`src/rtl/tt_pfd_pkg.sv`:
```
// Shared types and helpers for the sampled PFD / TDC block.
package tt_pfd_pkg;

    typedef enum logic [1:0] {
        PFD_IDLE = 2'd0,
        PFD_UP   = 2'd1,
        PFD_DOWN = 2'd2
    } pfd_state_e;

    // Increment that sticks at max instead of wrapping.
    function automatic logic [31:0] sat_inc(input logic [31:0] val, input logic [31:0] max);
        return (val >= max) ? max : val + 32'd1;
    endfunction

endpackage

```
`src/rtl/tt_sync_edge.sv`:
```
// Multi-flop synchroniser with a history flop and rising-edge detect.
// With TT_PFD_SCAN_EN defined, the flops double as a scan shift chain.
module tt_sync_edge #(
    parameter int unsigned STAGES = 2
) (
    input  logic i_clk,
    input  logic i_rst_n,
    input  logic din,
`ifdef TT_PFD_SCAN_EN
    input  logic scan_en,
    input  logic scan_in,
    output logic scan_out,
`endif
    output logic rise
);

    // sr[STAGES-1] is the last synchroniser flop, sr[STAGES] the history flop.
    logic [STAGES:0] sr;
    logic            shift_in;

`ifdef TT_PFD_SCAN_EN
    assign shift_in = scan_en ? scan_in : din;
    assign scan_out = sr[STAGES];
`else
    assign shift_in = din;
`endif

    // NOTE: sequential state uses non-blocking assignments so every flop samples pre-edge values.
    always_ff @(posedge i_clk or negedge i_rst_n) begin
        if (!i_rst_n) begin
            sr <= '0;
        end else begin
            sr <= {sr[STAGES-1:0], shift_in};
        end
    end

    assign rise = sr[STAGES-1] & ~sr[STAGES];

endmodule

```
`src/rtl/tt_pfd_tdc.sv`:
```
// Sampled three-state PFD with signed phase-error counter and lock detector.
// Optional scan chain over the synchronisers: define TT_PFD_SCAN_EN.
module tt_pfd_tdc
    import tt_pfd_pkg::*;
#(
    parameter int unsigned SYNC_STAGES = 2,
    parameter int unsigned ERR_W       = 8,
    parameter int unsigned LOCK_THRESH = 2,
    parameter int unsigned LOCK_COUNT  = 16
) (
    input  logic                    i_clk,
    input  logic                    i_rst_n,
    input  logic                    i_clk_ref,
    input  logic                    i_clk_fb,
`ifdef TT_PFD_SCAN_EN
    input  logic                    i_scan_en,
    input  logic                    i_scan_in,
    output logic                    o_scan_out,
`endif
    output logic                    o_up,
    output logic                    o_down,
    output logic signed [ERR_W-1:0] o_err,
    output logic                    o_err_valid,
    output logic                    o_locked
);

    localparam logic [31:0] CNT_MAX = (32'd1 << (ERR_W - 1)) - 32'd1;
    localparam int unsigned LC_W    = $clog2(LOCK_COUNT + 1);

    logic ref_rise;
    logic fb_rise;
    logic hold;

`ifdef TT_PFD_SCAN_EN
    logic scan_mid;

    tt_sync_edge #(.STAGES(SYNC_STAGES)) u_sync_ref (
        .i_clk    (i_clk),
        .i_rst_n  (i_rst_n),
        .din      (i_clk_ref),
        .scan_en  (i_scan_en),
        .scan_in  (i_scan_in),
        .scan_out (scan_mid),
        .rise     (ref_rise)
    );

    tt_sync_edge #(.STAGES(SYNC_STAGES)) u_sync_fb (
        .i_clk    (i_clk),
        .i_rst_n  (i_rst_n),
        .din      (i_clk_fb),
        .scan_en  (i_scan_en),
        .scan_in  (scan_mid),
        .scan_out (o_scan_out),
        .rise     (fb_rise)
    );

    // Everything past the synchronisers freezes while the chain shifts.
    assign hold = i_scan_en;
`else
    tt_sync_edge #(.STAGES(SYNC_STAGES)) u_sync_ref (
        .i_clk   (i_clk),
        .i_rst_n (i_rst_n),
        .din     (i_clk_ref),
        .rise    (ref_rise)
    );

    tt_sync_edge #(.STAGES(SYNC_STAGES)) u_sync_fb (
        .i_clk   (i_clk),
        .i_rst_n (i_rst_n),
        .din     (i_clk_fb),
        .rise    (fb_rise)
    );

    assign hold = 1'b0;
`endif

    pfd_state_e       state, state_d;
    logic [ERR_W-1:0] cnt, cnt_d;
    logic             emit;
    logic             emit_neg;
    logic [ERR_W-1:0] emit_mag;
    logic [ERR_W-1:0] err_val;
    logic [LC_W-1:0]  lock_cnt, lock_next;
    logic             good;
    logic             locked_next;

    // NOTE: every always_comb output gets a default first so no path infers a latch.
    always_comb begin
        state_d  = state;
        cnt_d    = ERR_W'(sat_inc(32'(cnt), CNT_MAX));
        emit     = 1'b0;
        emit_neg = 1'b0;
        emit_mag = '0;
        unique case (state)
            PFD_IDLE: begin
                cnt_d = '0;
                if (ref_rise && fb_rise) begin
                    emit = 1'b1;
                end else if (ref_rise) begin
                    state_d = PFD_UP;
                    cnt_d   = ERR_W'(1);
                end else if (fb_rise) begin
                    state_d = PFD_DOWN;
                    cnt_d   = ERR_W'(1);
                end
            end
            PFD_UP: begin
                // Extra ref edges while waiting for fb are slips and leave cnt running.
                if (fb_rise) begin
                    emit     = 1'b1;
                    emit_mag = cnt;
                    state_d  = ref_rise ? PFD_UP : PFD_IDLE;
                    cnt_d    = ref_rise ? ERR_W'(1) : '0;
                end
            end
            PFD_DOWN: begin
                if (ref_rise) begin
                    emit     = 1'b1;
                    emit_neg = 1'b1;
                    emit_mag = cnt;
                    state_d  = fb_rise ? PFD_DOWN : PFD_IDLE;
                    cnt_d    = fb_rise ? ERR_W'(1) : '0;
                end
            end
            default: begin
                state_d = PFD_IDLE;
                cnt_d   = '0;
            end
        endcase
    end

    assign err_val     = emit_neg ? -emit_mag : emit_mag;
    assign good        = (32'(emit_mag) <= LOCK_THRESH);
    assign lock_next   = good ? LC_W'(sat_inc(32'(lock_cnt), LOCK_COUNT)) : '0;
    assign locked_next = good && (32'(lock_next) == LOCK_COUNT);

    always_ff @(posedge i_clk or negedge i_rst_n) begin
        if (!i_rst_n) begin
            state       <= PFD_IDLE;
            cnt         <= '0;
            o_up        <= 1'b0;
            o_down      <= 1'b0;
            o_err       <= '0;
            o_err_valid <= 1'b0;
            lock_cnt    <= '0;
            o_locked    <= 1'b0;
        end else begin
            o_err_valid <= emit & ~hold;
            if (!hold) begin
                state  <= state_d;
                cnt    <= cnt_d;
                o_up   <= (state_d == PFD_UP);
                o_down <= (state_d == PFD_DOWN);
                if (emit) begin
                    o_err    <= $signed(err_val);
                    lock_cnt <= lock_next;
                    o_locked <= locked_next;
                end
            end
        end
    end

endmodule

```
`config.mk`:
```
export PLATFORM = ihp-sg13g2
export DESIGN_NAME = tt_pfd_tdc
export DESIGN_NICKNAME = d
export VERILOG_FILES = /design/src/rtl/tt_pfd_pkg.sv /design/src/rtl/tt_sync_edge.sv /design/src/rtl/tt_pfd_tdc.sv
export SDC_FILE = /design/constraint.sdc
export NUM_CORES = 1
export LEC_CHECK = 0
export BUFFER_PORTS_ARGS = -buffer_cell sg13g2_buf_2
export CAP_MARGIN = 20
export CELL_PAD_IN_SITES_DETAIL_PLACEMENT = 0
export CELL_PAD_IN_SITES_GLOBAL_PLACEMENT = 1
export CORE_UTILIZATION = 49
export CTS_CLUSTER_DIAMETER = 60
export DETAILED_ROUTE_END_ITERATION = 16
export MAX_ROUTING_LAYER = Metal4
export PLACE_DENSITY_LB_ADDON = 0.3
export SYNTH_ARGS = -nofsm -noshare
export SYNTH_HDL_FRONTEND = slang
export SYNTH_SLANG_ARGS = --single-unit
```
`constraint.sdc`:
```
create_clock -name i_clk -period 2.2 [get_ports i_clk]
set_clock_uncertainty 0.2 [all_clocks]
set_input_delay 0.33 -clock i_clk [delete_from_list [all_inputs] [get_ports i_clk]]
set_output_delay 0.33 -clock i_clk [all_outputs]
set_load 0.03 [all_outputs]
```
==> metrics, run 1 <==
Clk Latency, worst-skew pair=roughly 0.22 ns; sequential area share after synthesis=between 50% and 60%; num ports=16; remaining global-route overflow=0; Final Setup Violations=0; RSZ-0062 raised after global routing=false; status=finished clean; syn nets=about 150; pin count of the biggest net entering global routing=9; Simple-Gate Fraction of Synth Area=a little over a fifth; most frequent cells in the layout=dfrbpq_1 (29), o21ai_1 (19), nand2_1 (15), buf_2 (15), a21oi_1 (12); HP Class=reg2reg; Nets=182; Max Freq=706.2 MHz; Final GP Congestion=slightly above 0.6; Critical Path RT=~2.1 ns; Placed Area=around 2600 µm²; Reg2Reg Depth=7; Clock Power Share=between 15 and 20%; RR Startpoint=o_up; worst slew margin relative to its limit=87.29%; Metal4 Wirelength=approximately 65 µm; Psw=between 0.4 and 0.5 mW; chip height=106.9 µm; Tot Pwr=1.635 mW; FF+latch count, synth=29; number of inserted diodes=0; XOR/XNOR share of the synthesized area=under 10%; reg2reg end=lock_cnt[0]; routed wl Metal3=approximately 1.9 mm; Routed WL per cell=around 22 µm; post-detail-place hpwl=2.896 mm; crit path kind=reg2reg; area grow syn2layout=12.10%; Port Buffers=15; initial antenna violation count=0; R2R setup slack=0.78 ns; Routed Antenna Nets=0; finished layout cell area=2841 µm²; Reg clk slew, reported paths=around 0.040 ns; Detailed Route WL=3.927 mm; hold path start=u_sync_ref.sr[1]; CP Max Fanout=8; Worst-Margin Slew=approximately 0.32 ns; final hold vios=0; CP peak stage delay=between 0.2 and 0.3 ns; crit path capture type=flop; fin crit share=between 60 and 70%; count of pins over their slew limit=0; via/cell ratio=roughly 6.3; sw frac=between 20% and 30%; Mapped Area=between 2000 and 3000 µm²; drt first pass iters=4; dominant synthesized flop cell=dfrbpq_1; total die area=around 11000 µm²; CTS tree=built; Worst Hold End=u_sync_ref.sr[2]; Int Power=roughly 1.2 mW; syn_area_per_cell=between 15 and 20 µm²; Yosys warnings=1; post-synthesis mux area share=0.7159%; drc violations=0; Clock Root Buffer=buf_4; Inserted Clock Buffers=9; IR drop worst, VDD=3.927 mV; Final min period=between 1 and 1.5 ns; CP Launch Type=flop; setup TNS=0 ns; Post-CTS Setup Repair Bufs=0; clock sinks=29; largest family of logic cells by synthesized area=simple AND/OR/NAND/NOR gates; sequential power share=approximately 59%; Metal2 WL=2.010 mm; Tap Count=0; Compound-Gate Fraction of Synth Area=between 10% and 20%; CP arrival=about 1.3 ns; slowest CP cell=dfrbpq_1; CP Cell Sequence=nor2b_2, a21oi_1, or2_1, buf_1, inv_2, nand4_1, o21ai_1; layout cell share with drive strength beyond 1=17.32%; gr usage total=7.701%; row count=18; Worst setup startpoint=o_up; post-CTS sizing=0; post-synthesis instance total=approximately 150; first-pass GRT wire length=6.609 mm; CTS max path bufs=2; max cap viols=0; Comb power frac=between 20% and 30%; number of distinct library cells after synthesis=28; max-fanout violation count=0; WHS Path Cells=0; H-Tree Depth=3; core area=a little under 5000 µm²; Pwr Density=575.4 nW/µm²; die width=roughly 110 µm; vias in the first global route=1187; Initial Util=a little over half; via count=approximately 1100; commonest non-fill, non-tap cell in the layout=dfrbpq_1; Leakage=about 140 nW; DRT iter0 DRCs=61
## worst max-delay path by stage
stage	cells after the start	slack (ns)	endpoint
final	7	0.78	lock_cnt[0]
after global routing	7	0.68	lock_cnt[3]
after CTS	7	0.79	lock_cnt[0]
after detailed placement	7	0.80	lock_cnt[0]
after global placement	7	0.87	lock_cnt[0]
after floorplan	5	0.93	lock_cnt[1]
## final cells by class
class                   instances  area, µm²
multi-input cells             106      997.9
clock inverters                 3      16.33
fillers                       269       2025
flip-flops and latches         29       1421
repair buffers                 25      235.9
clock buffers                   9      130.6
inverters                       7      39.92
## logic make-up (layout without fill, tap and decap cells)
family	count (synthesis)	count (layout)
simple gates	61	61
mux	1	1
flops	29	29
xor+xnor	4	4
buf+inv	12	44
compound gates	40	40
## power by group through the flow
stage	Combinational, mW	Clock, mW	Sequential (mW)
global placement	0.389	0	0.969
detailed placement	0.392	0	0.975
finish	0.393	0.276	0.966
floorplan	0.201	0	1.04
global route	0.436	0.305	0.981
CTS	0.398	0.282	0.967
## timing repair
action / 4_1_cts / 5_1_grt
endpoints found under the setup margin: 0 / 0
hold endpoints to repair: 3 / 0
hold buffers: 3 / 0
## synth_stat cells, types with 4 or more instances
| cell | n | share of area (%) |
|---|---|---|
| nand2_1 | 15 | 4.3 |
| nor2_1 | 10 | 2.9 |
| o21ai_1 | 19 | 6.8 |
| and2_1 | 7 | 2.5 |
| nor3_1 | 7 | 2.5 |
| inv_1 | 6 | 1.3 |
| a22oi_1 | 8 | 3.4 |
| a21oi_1 | 12 | 4.3 |
| nand3_1 | 4 | 1.4 |
| dfrbpq_1 | 29 | 56 |
| nor2b_2 | 4 | 2.0 |
## layer usage
layer / global-route usage, % / vias up / part of all wire [%]
Metal1: - / 591 / -
Metal2: 13.66 / 506 / 51
Metal3: 9.026 / 23 / 47
Metal4: 0 / 0 / 1.7
Metal5: - / - / 0
## state kept, by name, summed over array words and instances (netlist names)
name	cells
cnt	7
lock_cnt	4
o_down	1
o_err	8
o_err_valid	1
o_locked	1
o_up	1
u_sync_fb.sr	3
u_sync_ref.sr	3
## critical path: cells and delay by family, from the launching register on
kind | cells | cell delay, ns
buffers and inverters | 2 | 0.27
AND/OR/NAND/NOR | 3 | 0.46
flip-flops | 1 | 0.25
AO/OA/AOI/OAI | 2 | 0.11
## stage by stage
step | std cells | hold slack (ns) | utilization, % | setup WS, ns
6_report | 179 | 0.007157 | 58.39 | 0.7839
3_3_place_gp | 164 | -0.01480 | 54.36 | 0.8720
4_1_cts | 179 | 0.008802 | 58.39 | 0.7898
5_1_grt | 179 | 0.01271 | 58.39 | 0.6820
2_1_floorplan | 147 | -0.01642 | - | 0.9344
3_5_place_dp | 164 | -0.01257 | 54.36 | 0.8018
No activity file was read; power rests on OpenSTA's default activity.
==> inputs of run 2 (changes only) <==
--- a/config.mk
+++ b/config.mk
@@ -9,7 +9,7 @@
 export CAP_MARGIN = 20
 export CELL_PAD_IN_SITES_DETAIL_PLACEMENT = 0
 export CELL_PAD_IN_SITES_GLOBAL_PLACEMENT = 1
-export CORE_UTILIZATION = 49
+export CORE_UTILIZATION = 45
 export CTS_CLUSTER_DIAMETER = 60
 export DETAILED_ROUTE_END_ITERATION = 16
 export MAX_ROUTING_LAYER = Metal4
==> constraint.sdc (replaced) <==
create_clock -name i_clk -period 1.4 [get_ports i_clk]
set_clock_uncertainty 0.2 [all_clocks]
set_input_delay 0.21 -clock i_clk [delete_from_list [all_inputs] [get_ports i_clk]]
set_output_delay 0.21 -clock i_clk [all_outputs]
set_load 0.03 [all_outputs]
==> run 2 against run 1 <==
Net effect: sequential power increased by 56%; count of clock-buffer cells in the layout did not move; largest power group unchanged; cell count rose by 3.9%; critical path depth shrank 2; highest routed layer unchanged; die area increased by 5.9%; largest cell class unchanged; core utilization fell by 4.1 points; setup slack got worse by 0.69 ns; combinational power rose by 66%; flip-flop and latch count unchanged.
==> metrics, run 2 (same netlist as run 1, synthesis figures left out) <==
clock sinks=29 (unchanged); Routed Antenna Nets=0 (unchanged); initial antenna violation count=0 (unchanged); Hold WS=0.01617 ns (+0.009012 ns); number of inserted diodes=0 (unchanged); Pwr Density=894.8 nW/µm² (+56%); CTS tree=built; DRT iter0 DRCs=71 (+16%); Clk Latency, worst-skew pair=0.22 ns (about the same); fillers=308 (+14%); Psw=0.7060 mW (+60%); CTS max path bufs=2 (unchanged); status=finished clean; max-fanout violation count=0 (unchanged); largest registers=o_err (8), cnt (7), lock_cnt (4); Initial Util=47.44% (-4.7 points); Clock Root Buffer=buf_4; chip height=110.1 µm (+2.9%); Final Setup Violations=0 (unchanged); drt first pass iters=4 (unchanged); Leakage=165.0 nW (+19%); IR drop worst, VDD=4.540 mV (+16%); first-pass GRT wire length=6.732 mm (+1.9%); setup TNS=0 ns (unchanged); Max Freq=767.3 MHz (+8.7%); most frequent cells in the layout=dfrbpq_1 (29), o21ai_1 (19), nand2_1 (15), buf_2 (15), buf_1 (13); via count=1137 (+1.5%); final hold vios=0 (unchanged); final setup margin=0.09677 ns (-0.6871 ns); Final GP Congestion=0.5631 (-7.1%); CP Launch Type=flop; Post-CTS Setup Repair Bufs=0 (unchanged); sequential power share=58.1% (-1.0 points); CP Max Fanout=8 (unchanged); sw frac=27.18% (+0.27 points); CP arrival=1.20 ns (-0.11 ns); core area=5343 µm² (+9.8%); via/cell ratio=6.113 (-2.3%); area occupied by registers=1421 µm² (unchanged); max cap viols=0 (unchanged); vias in the first global route=1157 (-2.5%); row count=19 (+1); Int Power=1.891 mW (+58%); Most flops, register=o_err; post-place setup slack=0.1144 ns (-0.6874 ns); total die area=12110 µm² (+5.9%); Detailed Route WL=4.213 mm (+7.3%); remaining global-route overflow=0 (unchanged); HP Class=reg2reg; die width=110.1 µm (+2.9%); Routed WL per cell=22.65 µm (+3.2%); Clock Power Share=16.8% (about the same); Tap Count=0 (unchanged); Worst-Margin Slew=0.2160 ns (-0.1026 ns); Critical Path RT=1.30 ns (-0.79 ns); Tot Pwr=2.598 mW (+59%); commonest non-fill, non-tap cell in the layout=dfrbpq_1; fin crit share=93.09% (+29 points); Nets=189 (+3.8%); Placed Area=2689 µm² (+1.6%); post-detail-place hpwl=3.204 mm (+11%); RSZ-0062 raised after global routing=false; area grow syn2layout=14.53%; Reg clk slew, reported paths=0.04 ns (about the same); drc violations=0 (unchanged); gr usage total=7.382% (-0.32 points); H-Tree Depth=3 (unchanged); finished layout cell area=2903 µm² (+2.2%); layout cell share with drive strength beyond 1=17.20% (-0.11 points); count of pins over their slew limit=0 (unchanged); pin count of the biggest net entering global routing=9 (unchanged); worst slew margin relative to its limit=91.38% (+4.1 points); Port Buffers=15 (unchanged); Inserted Clock Buffers=9 (unchanged); Comb power frac=25.1% (+1.1 points); num ports=16 (unchanged); crit path capture type=flop; max FFs per register=8 (unchanged); multi-input combinational cell area=999.7 µm² (+0.18%); Final min period=1.303 ns (-0.1129 ns); crit path kind=reg2reg
==> run 2: changes by cell type in the layout (fill, tap and decap cells not counted) <==
| cell | change |
|---|---|
| buf_1 | +6 |
| or2_1 | -1 |
| dlygate4sd3_1 | +1 |
| or2_2 | +1 |
==> run 2: worst paths after layout <==
path,startpoint,to,slack [ns],cells past startpoint
hold reg to reg,u_sync_ref.sr[1],u_sync_ref.sr[2],0.02,0
setup / recovery,cnt[2],cnt[0],0.1,5
min in group asynchronous,i_rst_n,cnt[3],0.03,1
setup reg to reg,cnt[2],cnt[0],0.1,5
max in group asynchronous,i_rst_n,u_sync_ref.sr[2],0.68,2
hold / removal,u_sync_ref.sr[1],u_sync_ref.sr[2],0.02,0
==> run 2: layout make-up <==
class	count	share of cell area, %
Timing Repair Buffer	32	10.19
Clock buffer	9	4.500
Sequential cell	29	48.94
Clock inverter	3	0.5625
Multi-Input combinational cell	106	34.44
Inverter	7	1.375
==> run 2: worst max-delay path, stage by stage (launching register included) <==
cell      delay, ns
dfrbpq_1       0.26
and4_1         0.21
and2_2         0.13
nand3_1        0.19
a21oi_1        0.12
nand2b_1       0.08
==> run 2: timing repair <==
item / CTS / global route
gates resized for setup: 0 / 1
endpoints found under the hold margin: 4 / 0
hold buffers: 4 / 0
setup endpoints to repair: 0 / 1
==> run 2: power groups by stage <==
stage	registers (mW)	clock network [mW]	logic, mW
floorplan	1.63	0	0.316
global placement	1.51	0	0.638
detailed placement	1.52	0	0.647
CTS	1.51	0.450	0.659
global route	1.53	0.489	0.716
finish	1.51	0.436	0.653
==> run 2: per-stage QoR <==
| stage | utilization (%) | cells |
|---|---|---|
| after floorplan | - | 147 |
| after global placement | 50.32 | 170 |
| after detailed placement | 50.32 | 170 |
| after CTS | 54.30 | 186 |
| after global routing | 54.33 | 186 |
| final | 54.33 | 186 |
==> run 2: metal layers <==
layer	routed length, µm	track usage (%)	share of wire [%]
Metal5	0	-	0
Metal4	59	0.07949	1.4
Metal2	2315	13.43	55
Metal3	1838	8.314	44
==> inputs of run 3 (changes only) <==
--- a/config.mk
+++ b/config.mk
@@ -14,6 +14,7 @@
 export DETAILED_ROUTE_END_ITERATION = 16
 export MAX_ROUTING_LAYER = Metal4
 export PLACE_DENSITY_LB_ADDON = 0.3
+export SETUP_SLACK_MARGIN = 0.5
 export SYNTH_ARGS = -nofsm -noshare
 export SYNTH_HDL_FRONTEND = slang
 export SYNTH_SLANG_ARGS = --single-unit
==> run 3 against run 2 <==
Net effect: design area up 28%; setup slack better by 0.085 ns; sequential share of layout area down 9.9 points; hold slack worse by 0.013 ns; largest cell class unchanged.
==> metrics, run 3 (same netlist as run 1, synthesis figures left out) <==
CTS max path bufs=2 (unchanged); Initial Util=47.44% (unchanged); CP arrival=1.10 ns (-0.10 ns); Critical Path RT=1.28 ns (-0.02 ns); crit path capture type=flop; chip height=110.1 µm (unchanged); H-Tree Depth=3 (unchanged); status=finished clean; initial antenna violation count=0 (unchanged); Metal2 WL=2.992 mm (+29%); setup TNS=0 ns (unchanged); HP Class=reg2reg; via count=1382 (+22%); Placed Area=2689 µm² (unchanged); Reg clk slew, reported paths=0.04 ns (about the same); clock sinks=29 (unchanged); Port Buffers=15 (unchanged); Worst-Margin Slew=0.2217 ns (+0.005629 ns); Clk Latency, worst-skew pair=0.22 ns (about the same); Detailed Route WL=5.372 mm (+28%); max-fanout violation count=0 (unchanged); via/cell ratio=5.807 (-5.0%); drc violations=0 (unchanged); Placed Instances=166 (-2.4%); fin crit share=86.98% (-6.1 points); core area=5343 µm² (unchanged); Clock Root Buffer=buf_4; remaining global-route overflow=0 (unchanged); crit path kind=reg2reg; Finished Layout Cells=238 (+28%); most frequent cells in the layout=buf_1 (48), o21ai_1 (19), dfrbpq_2 (18), buf_8 (18), buf_2 (13); Final Setup Violations=0 (unchanged); count of pins over their slew limit=0 (unchanged); CP Max Fanout=6 (-2); Int Power=2.290 mW (+21%); DRT iter0 DRCs=88 (+24%); routed wl Metal3=2.104 mm (+14%); Routed Antenna Nets=0 (unchanged); gr usage total=8.464% (+1.1 points); Comb power frac=35.8% (+11 points); CP Launch Type=flop; Clock Power Share=14.6% (-2.2 points); Tap Count=0 (unchanged); pin count of the biggest net entering global routing=9 (unchanged); max FFs per register=8 (unchanged); Most flops, register=o_err; sequential power share=49.6% (-8.5 points); number of inserted diodes=0 (unchanged); largest registers=o_err (8), cnt (7), lock_cnt (4); CTS tree=built; Final GP Congestion=0.5660 (+0.52%); Inserted Clock Buffers=9 (unchanged); Pwr Density=843.4 nW/µm² (-5.7%); drt first pass iters=4 (unchanged); layout cell share with drive strength beyond 1=37.82% (+21 points); commonest non-fill, non-tap cell in the layout=buf_1; Leakage=133.6 nW (-19%); Metal4 Wirelength=275 µm (+370%); vias in the first global route=1277 (+10%); max cap viols=0 (unchanged); Max Freq=821.2 MHz (+7.0%); Nets=239 (+26%); Hold WS=0.002942 ns (-0.01323 ns); first-pass GRT wire length=7.869 mm (+17%); Psw=0.8500 mW (+20%); Routed WL per cell=22.57 µm (-0.35%); sw frac=27.07% (-0.11 points); num ports=16 (unchanged); total die area=12110 µm² (unchanged); row count=19 (unchanged); post-detail-place hpwl=2.944 mm (-8.1%); Final min period=1.218 ns (-0.08547 ns); worst slew margin relative to its limit=91.16% (-0.22 points); finished layout cell area=3723 µm² (+28%); RSZ-0062 raised after global routing=true; final hold vios=0 (unchanged); IR drop worst, VDD=5.605 mV (+23%); area grow syn2layout=46.89%; die width=110.1 µm (unchanged)
[run 3: cell types whose count changed in the layout (fill, tap and decap cells not counted), moves of 8 or more]
cell / before / now
buf_8: 0 / 18
buf_1: 13 / 48
dfrbpq_1: 29 / 11
a21oi_2: 0 / 8
dfrbpq_2: 0 / 18
a21oi_1: 12 / 4
[run 3: path summary, 6_finish.rpt]
| path | startpoint | endpoint | slack, ns | cells after the start |
|---|---|---|---|---|
| worst max-delay path | o_up | cnt[5] | 0.18 | 7 |
| worst min-delay path | u_sync_ref.sr[0] | u_sync_ref.sr[1] | 0.003 | 0 |
| worst max register to register | o_up | cnt[5] | 0.18 | 7 |
| worst min register to register | u_sync_ref.sr[0] | u_sync_ref.sr[1] | 0.003 | 0 |
| max in group asynchronous | i_rst_n | o_err_valid | 0.66 | 2 |
| min in group asynchronous | i_rst_n | u_sync_ref.sr[1] | 0.05 | 1 |
[run 3: metrics by stage]
step / power, mW / util [%] / worst slack [ns]
final: 3.140 / 69.68 / 0.1822
after global routing: 3.294 / 69.68 / 0.1141
after CTS: 2.985 / 63.84 / 0.2243
after detailed placement: 2.164 / 50.32 / 0.1097
after global placement: 2.154 / 50.32 / 0.1232
after floorplan: 1.965 / - / 0.2331
[run 3: per-layer routing]
layer | up-vias | share of wire (%) | global-route usage (%)
Metal5 | - | 0 | -
Metal4 | 0 | 5.1 | 0
Metal3 | 59 | 39 | 8.964
Metal2 | 609 | 56 | 16.26
Metal1 | 714 | - | -
[run 3: power groups by stage]
| stage | sequential (mW) | clock, mW | combinational [mW] |
|---|---|---|---|
| floorplan | 1.64 | 0 | 0.328 |
| global placement | 1.53 | 0 | 0.624 |
| detailed placement | 1.54 | 0 | 0.628 |
| CTS | 1.56 | 0.471 | 0.956 |
| global route | 1.57 | 0.508 | 1.21 |
| finish | 1.56 | 0.459 | 1.12 |
[run 3: critical path, cell delays in order (launching register included)]
cell and delay, ns:
dfrbpq_2 0.20, buf_2 0.09, nor2b_2 0.06, buf_2 0.10, buf_2 0.08, a22oi_1 0.10
buf_4 0.13, nor3_2 0.12
[run 3: layout make-up]
type,count,area (µm²)
Sequential cell,29,1453
Clock inverter,3,16.33
Inverter,7,45.36
Multi-Input combinational cell,106,1109
Fill cell,247,1620
Clock buffer,11,145.2
Timing Repair Buffer,82,954.4
[run 3: what timing repair did]
action,CTS,global route
hold buffers,3,0
pin swaps,6,24
resized for setup,46,31
setup buffers,35,20
endpoints found under the hold margin,3,0
setup endpoints to repair,35,35
